==> config.mk <==
export PLATFORM = asap7
export DESIGN_NAME = pipe_stage_buf
export DESIGN_NICKNAME = d
export VERILOG_FILES = /design/src/rtl/pipe_stage_buf.sv
export SDC_FILE = /design/constraint.sdc
export NUM_CORES = 1
export LEC_CHECK = 0
export BUFFER_PORTS_ARGS = -buffer_cell BUFx4_ASAP7_75t_R
export CORE_MARGIN = 1.5
export CORE_UTILIZATION = 40
export CORNER = BC
export CTS_BUF_LIST = BUFx16f_ASAP7_75t_R
export CTS_CLUSTER_DIAMETER = 15
export CTS_CLUSTER_SIZE = 20
export DETAILED_ROUTE_END_ITERATION = 6
export GPL_TIMING_DRIVEN = 0
export PLACE_DENSITY_LB_ADDON = 0.25
export SETUP_SLACK_MARGIN = 50.0
export SYNTH_ARGS = -nofsm -noshare
export SYNTH_HDL_FRONTEND = slang
export SYNTH_SLANG_ARGS = --single-unit
export TNS_END_PERCENT = 10
==> constraint.sdc <==
# times in ps, capacitances in fF
create_clock -name clk -period 320 [get_ports clk]
set_clock_uncertainty 20 [all_clocks]
set_input_delay 16 -clock clk [delete_from_list [all_inputs] [get_ports clk]]
set_output_delay 16 -clock clk [all_outputs]
set_load 2 [all_outputs]
==> src/rtl/pipe_stage_buf.sv <==
// Valid/ready pipeline stage with a two-entry skid buffer; 1-cycle latency, full throughput.
// in_ready is registered (!skid_v); optional PIPE_STAT_EN adds saturating stall/bubble counters.
module pipe_stage_buf #(
  parameter int WIDTH = 165,
  parameter int CNT_W = 32
) (
  input  logic             clk,
  input  logic             reset,
  input  logic             flush,
  input  logic             in_valid,
  output logic             in_ready,
  input  logic [WIDTH-1:0] in_data,
  output logic             out_valid,
  input  logic             out_ready,
  output logic [WIDTH-1:0] out_data,
  output logic [CNT_W-1:0] stall_cnt,
  output logic [CNT_W-1:0] bubble_cnt
);

  logic             main_v_q, main_v_d;
  logic             skid_v_q, skid_v_d;
  logic [WIDTH-1:0] main_q, main_d;
  logic [WIDTH-1:0] skid_q, skid_d;
  logic             in_fire, out_fire;

  assign in_ready  = !skid_v_q;
  assign out_valid = main_v_q;
  assign out_data  = main_q;

  assign in_fire  = in_valid & ~skid_v_q;
  assign out_fire = main_v_q & out_ready;

  always_comb begin
    main_v_d = main_v_q;
    skid_v_d = skid_v_q;
    main_d   = main_q;
    skid_d   = skid_q;
    if (flush) begin
      main_v_d = 1'b0;
      skid_v_d = 1'b0;
      main_d   = '0;
      skid_d   = '0;
    end else begin
      case ({main_v_q, skid_v_q})
        2'b00: begin
          if (in_fire) begin
            main_v_d = 1'b1;
            main_d   = in_data;
          end
        end
        2'b10: begin
          if (in_fire && out_fire) begin
            main_d = in_data;
          end else if (in_fire) begin
            skid_v_d = 1'b1;
            skid_d   = in_data;
          end else if (out_fire) begin
            main_v_d = 1'b0;
            main_d   = '0;
          end
        end
        2'b11: begin
          if (out_fire) begin
            main_d   = skid_q;
            skid_d   = '0;
            skid_v_d = 1'b0;
          end
        end
        default: begin
          // Skid-only cannot be reached; fall back to a clean bubble if it ever is.
          main_v_d = 1'b0;
          skid_v_d = 1'b0;
          main_d   = '0;
          skid_d   = '0;
        end
      endcase
    end
  end

  always_ff @(posedge clk) begin
    if (reset) begin
      main_v_q <= 1'b0;
      skid_v_q <= 1'b0;
      main_q   <= '0;
      skid_q   <= '0;
    end else begin
      main_v_q <= main_v_d;
      skid_v_q <= skid_v_d;
      main_q   <= main_d;
      skid_q   <= skid_d;
    end
  end

  skid_only_illegal: assert property (@(posedge clk) disable iff (reset) !(skid_v_q && !main_v_q));

`ifdef PIPE_STAT_EN
  logic [CNT_W-1:0] stall_cnt_q, stall_cnt_d;
  logic [CNT_W-1:0] bubble_cnt_q, bubble_cnt_d;

  // Counted on pre-flush state; flush deliberately leaves the counters alone.
  always_comb begin
    stall_cnt_d  = stall_cnt_q;
    bubble_cnt_d = bubble_cnt_q;
    if (main_v_q && !out_ready && (stall_cnt_q != {CNT_W{1'b1}}))
      stall_cnt_d = stall_cnt_q + 1'b1;
    if (!main_v_q && (bubble_cnt_q != {CNT_W{1'b1}}))
      bubble_cnt_d = bubble_cnt_q + 1'b1;
  end

  always_ff @(posedge clk) begin
    if (reset) begin
      stall_cnt_q  <= '0;
      bubble_cnt_q <= '0;
    end else begin
      stall_cnt_q  <= stall_cnt_d;
      bubble_cnt_q <= bubble_cnt_d;
    end
  end

  assign stall_cnt  = stall_cnt_q;
  assign bubble_cnt = bubble_cnt_q;
`else
  assign stall_cnt  = '0;
  assign bubble_cnt = '0;
`endif

endmodule

==> impl_metrics.py, run 1 <==
metrics = {
    "placement": {
        "numPortBuffers": 334,
        "hpwl_um": 5060,
        "gp_congestion": 0.598,
    },
    "die": {
        "start_util_pct": 40.2,
        "core_um2": 620,
        "num_rows": 92,
        "die_h_um": 28.0,
        "dieWidth_um": 28.0,
        "io_pins": 401,
        "die_area_um2": 782,
    },
    "yosys": {
        "synthCells": 2101,
        "yosys_warnings": 1,
        "yosysSeqAreaShare_pct": 38.8,
        "synth-main-ff-cell": "DFFHQNx1",
        "synthesis.area_um2": 249,
        "synth_top_area_share_pct": 38.8,
        "ys_ff_latch": 332,
        "avgSynthCellArea_um2": 0.119,
        "synth.most_common_cell": "INVx1",
        "synth_top_area_cell": "DFFHQNx1",
        "yosysUniqueCellTypes": 23,
        "yosys-top-cells-count": "333 x INVx1, 332 x DFFHQNx1, 330 x OA21x2",
        "ys_async_sr_fraction_pct": 0,
        "synth.area.top_cells": "DFFHQNx1 39%, OA21x2 14%, OA211x2 7.8%, AO32x1 7.7%, BUFx2 6.6%",
    },
    "pwr": {
        "power_leakage_uw": 0.229,
        "max-vdd-ir-drop_mv": 4.79,
        "p_total_uw": 3640,
        "powerDensity_nw_per_um2": 10400,
    },
    "detailed_routing": {
        "via_per_inst": 6.50,
        "vias": 22100,
        "wl_per_cell_um": 2.09,
        "dr.pass1.iters": 4,
        "wirelength_um": 7120,
        "ant_nets": 0,
        "drc": 0,
        "drt_iter0_drc": 434,
    },
    "cts": {
        "clkSlewWorstSetupHoldPaths_ps": 16,
        "clk_latency_ps": 62,
        "h-tree-depth": 1,
        "cts_tree": "done",
        "root_buffer": "BUFx16f",
        "clock_path_buffers": 3,
        "cts.sinks": 332,
        "numCtsBuffers": 20,
    },
    "flow_run": {
        "maxCapViolCount": 0,
    },
    "setup_path": {
        "crit_fanout": 10,
        "critPathLaunchType": "register",
        "reg2reg_to": "out_valid$_SDFFE_PP0P_",
        "worstSetupPathType": "register to register",
        "crit_top_cell": "BUFx2",
        "worstRegToRegCells": 8,
        "crit_arrival_ps": 280,
        "slowest_stage": "DFFHQNx1",
        "cp_cell_sequence": "BUFx3, BUFx2, BUFx2, AO21x1, AOI211x1, BUFx2, BUFx2, BUFx2",
        "crit_required_ps": 354,
        "r2r_start": "skid_v_q$_SDFFE_PP0P_",
        "rrSetupSlack_ps": 74,
        "worstSetupEndpointType": "register",
        "cp_slowest_stage_delay_ps": 51,
    },
    "worst_hold_path": {
        "holdPathStages": 6,
        "worstHoldPathType": "input pin to register",
        "holdPathEnd": "skid_q[146]$_SDFFE_PP0P_",
        "hold_start": "in_data[146]",
    },
    "sta": {
        "fin_tns_setup_ps": 0,
        "worst_slew_pin_slew_ps": 53.0,
        "rsz0062_at_grt": "no",
        "fin_crit_sh_pct": 77.0,
        "timing.slew.headroom_pct": 83.4,
        "final.min_clock_period_ps": 246,
        "setup_violations": 0,
        "hold_viol": 0,
        "clock.fmax_mhz": 4060,
        "drv_slew": 0,
    },
    "grt": {
        "grt_max_degree": 21,
        "grt_pass1_wl_um": 10600,
        "grt.overflow.total": 0,
        "grt_pass1_vias": 20500,
        "grt_use_total_pct": 10.3,
    },
    "finish": {
        "n_antenna_cell": 0,
        "nets": 3389,
        "finish.utilization_pct": 56.4,
        "fillers": 3158,
        "final_layout_size_suffix_gt1_share_pct": 61.8,
        "areaGrowthSynthToFinish_pct": 40.1,
    },
    "outcome": {
        "status": "completed",
    },
}
==> worst max path at each step <==
stage | start | endpoint | slack, ps | depth (start not counted)
floorplan | skid_v_q$_SDFFE_PP0P_ | out_data[122]$_SDFFE_PP0P_ | 120 | 6
global route | skid_v_q$_SDFFE_PP0P_ | out_valid$_SDFFE_PP0P_ | 62 | 8
global placement | skid_v_q$_SDFFE_PP0P_ | out_data[74]$_SDFFE_PP0P_ | 92 | 6
finish | skid_v_q$_SDFFE_PP0P_ | out_valid$_SDFFE_PP0P_ | 74 | 8
CTS | skid_v_q$_SDFFE_PP0P_ | skid_q[70]$_SDFFE_PP0P_ | 82 | 6
detailed placement | skid_v_q$_SDFFE_PP0P_ | out_data[69]$_SDFFE_PP0P_ | 92 | 6
==> per-stage QoR <==
stage          hold slack, ps  cell area (um^2)  setup slack (ps)  std cells
6_report                 1.36               349              73.5       3404
5_1_grt                0.0950               349              62.1       3404
4_1_cts                 -42.5               338              81.7       3247
3_5_place_dp             10.7               292              92.1       2682
3_3_place_gp             10.7               292              92.0       2682
2_1_floorplan           -8.74               252               120       2164
==> timing repair <==
action | CTS | global route
endpoints found under the hold margin | 332 | 146
setup buffers | 0 | 0
resized for setup | 0 | 0
hold buffers | 542 | 157
==> flip-flops by register name (all words and copies together) (netlist names) <==
name	flops
skid_v_q	1
skid_q	165
out_data	165
out_valid	1
==> power breakdown <==
group,total (uW),switching [uW],internal (uW)
sequential,1650,30.4,1620
combinational,846,351,494
clock,1140,544,601
==> placed cells by master (no fill, tap or decap) <==
master and count:
AND5x1 1, AOI211x1 1, DFFHQNx1 332, OR2x2 2, NOR2x1 166, AO21x1 1
OA21x2 330, BUFx6f 14, INVx3 2, BUFx4 334, AND3x1 1, OR3x1 1
BUFx4f 1, NOR2x2 1, OA211x2 166, BUFx2 924, AND4x1 1, TIELOx1 64
BUFx3 26, NAND2x1 166, AO32x1 164, INVx1 333, AND3x2 1, AO31x2 1
BUFx16f 21, AND2x2 166
==> critical path: cells and delay by family, from the launching register on <==
kind	cells	cell delay (ps)
DFF	1	51
AOI/OAI and AO/OA	2	34
buffers and inverters	6	130
==> area by class of cell <==
| class | count | area (um^2) | area share (%) |
|---|---|---|---|
| tap | 184 | 5.37 | 1.54 |
| timing repair buffer | 1033 | 85.0 | 24.3 |
| multi-input combinational | 1169 | 117 | 33.5 |
| sequential | 332 | 96.8 | 27.7 |
| clock inverter | 2 | 0.146 | 0.0417 |
| buffer | 266 | 20.8 | 5.96 |
| tie | 64 | 2.80 | 0.801 |
| inverter | 333 | 14.6 | 4.17 |
| clock buffer | 21 | 6.74 | 1.93 |
==> cell families after synthesis <==
group / Yosys count / synth area share [%]
AOI/OAI and AO/OA: 663 / 29.1
buffers and inverters: 599 / 14.2
and+or+nand+nor: 506 / 17.8
DFF: 332 / 38.8
other: 1 / 0.0175
==> per-layer routing <==
| layer | vias to the layer above | routed length [um] | track usage (%) |
|---|---|---|---|
| M6 | 2 | 0 | 0.00779 |
| M3 | 1309 | 3610 | 22.4 |
| M4 | 293 | 676 | 2.58 |
| M2 | 11500 | 2580 | 22.4 |
| M5 | 2 | 248 | 2.10 |
| M1 | 9041 | - | - |
| M7 | - | 3 | 0.0496 |
No activity file was read; power rests on OpenSTA's default activity.
==> inputs of run 2 (changes only) <==
Settings changed: ABC_AREA from default to 1.
Clock period 320 ps to 235 ps, I/O delays scaled along.
==> impl_metrics.py, run 2 <==
metrics = {
    "sta": {
        "setup_violations": 0,
        "hold_viol": 0,
        "final.min_clock_period_ps": 215,
        "setup_ws_ps": 20.2,
        "drv_slew": 0,
        "worst_slew_pin_slew_ps": 62.1,
        "timing.slew.headroom_pct": 80.6,
        "fin_tns_setup_ps": 0,
        "clock.fmax_mhz": 4650,
        "rsz0062_at_grt": "yes",
        "fin_crit_sh_pct": 91.4,
    },
    "yosys": {
        "yosys_warnings": 1,
        "synth_top_area_cell": "DFFHQNx1",
        "synth.area.top_cells": "DFFHQNx1 33%, NAND2x1 15%, AOI21x1 13%, NOR2x1 9.8%, NAND3x1 9.0%",
        "ys_ff_latch": 332,
        "yosysSeqAreaShare_pct": 32.6,
        "yosys-top-cells-count": "500 x INVx1, 496 x NAND2x1, 332 x DFFHQNx1, 332 x NOR2x1, 331 x AOI21x1",
        "avgSynthCellArea_um2": 0.115,
        "ys_async_sr_fraction_pct": 0,
        "synth_top_area_share_pct": 32.6,
        "synthesis.area_um2": 297,
        "synthCells": 2579,
        "yosysUniqueCellTypes": 22,
        "synth.most_common_cell": "INVx1",
        "synth-main-ff-cell": "DFFHQNx1",
    },
    "detailed_routing": {
        "drt_iter0_drc": 314,
        "vias": 24300,
        "dr.pass1.iters": 4,
        "via_per_inst": 5.95,
        "wl_per_cell_um": 1.94,
        "drc": 0,
        "wirelength_um": 7910,
        "ant_nets": 0,
    },
    "setup_path": {
        "cp_cell_sequence": "BUFx6f, BUFx6f, NOR2x2, BUFx12f, BUFx12f, BUFx4f, NAND2x1, NAND2x1, NOR2x1, NOR2x1",
        "slowest_stage": "DFFHQNx1",
        "critPathLaunchType": "register",
        "rrSetupSlack_ps": 20,
        "cp_slowest_stage_delay_ps": 42,
        "crit_required_ps": 264,
        "crit_fanout": 9,
        "crit_arrival_ps": 244,
        "critPathTopFamily": "buffers and inverters",
        "worstSetupPathType": "register to register",
        "cp.buffers_inverters": 5,
        "worstSetupEndpointType": "register",
    },
    "cts": {
        "clk_latency_ps": 59,
        "clkSlewWorstSetupHoldPaths_ps": 15,
        "numCtsBuffers": 20,
        "cts.sinks": 332,
        "cts_tree": "done",
        "h-tree-depth": 1,
        "clock_path_buffers": 3,
        "root_buffer": "BUFx16f",
    },
    "die": {
        "die_h_um": 30.3,
        "num_rows": 100,
        "core_um2": 735,
        "io_pins": 401,
        "die_area_um2": 915,
        "dieWidth_um": 30.3,
        "start_util_pct": 40.4,
    },
    "finish": {
        "layout_common_cells": "895 x BUFx2, 500 x INVx1, 492 x NAND2x1",
        "final_layout_size_suffix_gt1_share_pct": 37.8,
        "n_antenna_cell": 0,
        "final_common_cell": "BUFx2",
        "nets": 3999,
        "areaGrowthSynthToFinish_pct": 42.2,
        "fillers": 3640,
        "finish.utilization_pct": 57.5,
        "final_area_um2": 422,
    },
    "grt": {
        "grt_use_total_pct": 9.98,
        "grt_pass1_wl_um": 12100,
        "grt_pass1_vias": 23400,
        "grt_max_degree": 21,
        "grt.overflow.total": 0,
    },
    "placement": {
        "hpwl_um": 5540,
        "place_area_um2": 344,
        "numPortBuffers": 336,
        "gp_congestion": 0.550,
        "post-place-ws_ps": 5.31,
    },
    "worst_hold_path": {
        "worstHoldPathType": "input pin to register",
    },
    "pwr": {
        "powerDensity_nw_per_um2": 12400,
        "max-vdd-ir-drop_mv": 8.63,
        "power_leakage_uw": 0.278,
    },
    "outcome": {
        "status": "completed",
    },
    "flow_run": {
        "maxCapViolCount": 0,
    },
}
[run 2: cell types whose count changed after synthesis, moves of 5 or more]
cell	before	now
AOI21x1	0	331
OA21x2	330	1
BUFx2	225	154
NAND3x1	0	166
BUFx3	26	73
BUFx4f	1	6
AND2x2	166	1
INVx1	333	500
NAND2x1	166	496
NOR2x1	166	332
OA211x2	166	1
OAI21x1	0	166
AO32x1	164	0
[run 2: repair_timing]
item	CTS	global route
resized for setup	206	28
cloned	18	3
endpoints found under the hold margin	332	118
hold buffers	658	119
pin swaps	3	11
setup buffers	15	16
setup endpoints to repair	328	332
[run 2: layout make-up]
class / count / area (um^2) / area share (%)
Clock buffer: 21 / 6.74 / 1.59
Timing Repair Buffer: 1165 / 98.8 / 23.4
Clock inverter: 2 / 0.160 / 0.0380
Multi-Input combinational cell: 1499 / 158 / 37.5
Inverter: 501 / 22.0 / 5.20
Sequential cell: 332 / 96.8 / 22.9
Buffer: 246 / 29.5 / 6.98
Tie cell: 64 / 2.80 / 0.663
Tap cell: 251 / 7.32 / 1.73
[run 2: logic make-up after synthesis]
family	count (synthesis)	share of synthesized area, %
AND/OR/NAND/NOR	999	33.6
other	1	0.0147
AO/OA/AOI/OAI	500	19.6
buffers and inverters	747	14.2
flip-flops	332	32.6
[run 2: where the power goes]
| group | internal (uW) | switching [uW] |
|---|---|---|
| Combinational | 687 | 715 |
| Clock | 819 | 771 |
| Sequential | 2210 | 17.8 |
| Total | 3720 | 1500 |
[run 2: per-layer routing]
| layer | wire (um) | vias up | global-route usage [%] |
|---|---|---|---|
| M5 | 286 | 0 | 2.41 |
| M3 | 4020 | 994 | 21.4 |
| M2 | 3050 | 12900 | 21.9 |
| M6 | 0 | 0 | 0 |
| M4 | 553 | 261 | 2.60 |
| M7 | 0 | - | 0 |
| M1 | - | 10100 | - |
[run 2: worst paths after layout]
| kind | startpoint | end | cells past startpoint |
|---|---|---|---|
| hold reg to reg | out_data[94]$_SDFFE_PP0P_ | out_data[94]$_SDFFE_PP0P_ | 3 |
| setup reg to reg | skid_v_q$_SDFFE_PP0P_ | out_data[54]$_SDFFE_PP0P_ | 10 |
| setup / recovery | skid_v_q$_SDFFE_PP0P_ | out_data[54]$_SDFFE_PP0P_ | 10 |
| hold / removal | flush | out_data[137]$_SDFFE_PP0P_ | 5 |
[run 2: tightest hold or removal path, stage by stage]
cell and delay (ps):
BUFx4 15, NOR2x1 18, BUFx3 28, OAI21x1 8, NOR2x1 8
[run 2: through the flow]
step           hold slack, ps  instances  total power (uW)
4_1_cts                 -41.6       3943              5190
2_1_floorplan           -3.04       2642              3030
3_5_place_dp             16.6       3229              3340
3_3_place_gp             16.2       3229              3340
5_1_grt                 0.444       4081              5360
6_report                0.158       4081              5220
==> inputs of run 3 (changes only) <==
Settings changed: RECOVER_POWER from default to 50.
==> impl_metrics.py, run 3 (synthesis results as in run 2) <==
metrics = {
    "outcome": {
        "status": "complete, but fails checks",
        "violations": "hold timing",
    },
    "placement": {
        "dp_cells": 3229,
        "numPortBuffers": 336,
        "gp_congestion": 0.550,
        "hpwl_um": 5540,
        "post-place-ws_ps": 5.31,
    },
    "sta": {
        "final.min_clock_period_ps": 222,
        "setup_ws_ps": 12.8,
        "drv_slew": 0,
        "clock.fmax_mhz": 4500,
        "hold_slack_ps": -1.00,
        "setup_violations": 0,
        "fin_tns_setup_ps": 0,
        "timing.slew.headroom_pct": 80.6,
        "worst_slew_pin_slew_ps": 62.2,
        "rsz0062_at_grt": "yes",
        "fin_crit_sh_pct": 94.6,
        "hold_viol": 2,
    },
    "pwr": {
        "p_int_uw": 3710,
        "powerDensity_nw_per_um2": 12400,
        "pwr-share-clk_pct": 30.5,
        "max-vdd-ir-drop_mv": 8.64,
        "combPwrFrac_pct": 26.8,
        "sw_frac_of_total_pct": 28.8,
        "power_leakage_uw": 0.276,
        "pwr-share-seq_pct": 42.7,
        "p_switching_uw": 1500,
    },
    "detailed_routing": {
        "drt_iter0_drc": 286,
        "drc": 0,
        "ant_nets": 0,
        "wl_per_cell_um": 1.93,
        "vias": 24300,
        "wirelength_um": 7900,
        "dr.pass1.iters": 4,
        "via_per_inst": 5.94,
    },
    "grt": {
        "grt_pass1_wl_um": 12100,
        "grtUsagem2_pct": 21.9,
        "gr-usage-m4_pct": 2.60,
        "grt.overflow.total": 0,
        "grt.busiest_layer": "M2",
        "groute.layer.m3.usage_pct": 21.4,
        "grt_use_total_pct": 9.98,
        "grt_pass1_vias": 23400,
        "grt_max_degree": 21,
    },
    "finish": {
        "layout_common_cells": "904 x BUFx2, 500 x INVx1, 493 x NAND2x1",
        "finish.utilization_pct": 57.4,
        "areaGrowthSynthToFinish_pct": 41.9,
        "nets": 3999,
        "final_common_cell": "BUFx2",
        "n_antenna_cell": 0,
        "final_layout_size_suffix_gt1_share_pct": 37.7,
        "stdcell_count": 4081,
    },
    "setup_path": {
        "crit_required_ps": 260,
        "crit_fanout": 6,
        "critPathLaunchType": "register",
        "worstSetupPathType": "register to register",
        "r2r_start": "skid_v_q$_SDFFE_PP0P_",
        "worstSetupEndpointType": "register",
        "crit_path_start": "skid_v_q$_SDFFE_PP0P_",
        "crit_arrival_ps": 247,
    },
    "die": {
        "io_pins": 401,
        "start_util_pct": 40.4,
        "dieWidth_um": 30.3,
        "core_um2": 735,
        "num_rows": 100,
        "die_area_um2": 915,
        "die_h_um": 30.3,
    },
    "cts": {
        "clock_path_buffers": 3,
        "clkSlewWorstSetupHoldPaths_ps": 15,
        "clk_latency_ps": 60,
        "cts.sinks": 332,
        "numCtsBuffers": 20,
        "h-tree-depth": 1,
        "cts_tree": "done",
        "root_buffer": "BUFx16f",
    },
    "worst_hold_path": {
        "worstHoldPathType": "input pin to register",
        "hold_start": "flush",
    },
    "flow_run": {
        "maxCapViolCount": 0,
    },
}
run 3: per-stage QoR:
| step | area [um^2] | power (uW) |
|---|---|---|
| floorplan | 302 | 3030 |
| global placement | 344 | 3340 |
| detailed placement | 344 | 3340 |
| CTS | 411 | 5190 |
| global route | 422 | 5360 |
| finish | 422 | 5220 |
run 3: cell type report:
class	count	area (um^2)
clock buffers	21	6.74
tie cells	64	2.80
well taps	251	7.32
clock inverters	2	0.160
plain buffers	246	29.2
repair buffers	1165	98.5
fillers	3656	313
inverters	501	22.0
multi-input cells	1499	158
flip-flops and latches	332	96.8
run 3: metal layers:
| metal | wire [um] | vias up |
|---|---|---|
| M1 | - | 10100 |
| M3 | 4010 | 1018 |
| M4 | 557 | 261 |
| M7 | 0 | - |
| M5 | 287 | 0 |
| M2 | 3040 | 12900 |
| M6 | 0 | 0 |
run 3: final timing paths:
check                                     to  slack (ps)  depth (start not counted)
setup / recovery     skid_q[73]$_SDFFE_PP0P_          13                          9
hold / removal    out_data[137]$_SDFFE_PP0P_          -1                          5
setup reg to reg     skid_q[73]$_SDFFE_PP0P_          13                          9
hold reg to reg    out_data[94]$_SDFFE_PP0P_          27                          3
run 3: worst max-delay path, cell delays in order, from the launching register on:
cell	delay [ps]
DFFHQNx1	42
BUFx6f	17
AND2x2	15
NAND2x1	18
INVx4	15
BUFx6f	15
BUFx12f	15
BUFx2	23
NAND2x1	10
AOI21x1	9
run 3: power groups by stage:
| stage | clock (uW) | sequential [uW] | combinational, uW |
|---|---|---|---|
| floorplan | 0 | 2290 | 735 |
| global placement | 0 | 2300 | 1040 |
| detailed placement | 0 | 2300 | 1050 |
| CTS | 1610 | 2230 | 1350 |
| global route | 1670 | 2230 | 1460 |
| finish | 1590 | 2230 | 1400 |
run 3: what timing repair did:
action / CTS / global route
hold buffers: 658 / 119
setup buffers: 15 / 16
endpoints found under the setup margin: 328 / 332
resized for setup: 206 / 28
gates cloned: 18 / 3
pin swaps: 3 / 11
endpoints found under the hold margin: 332 / 118
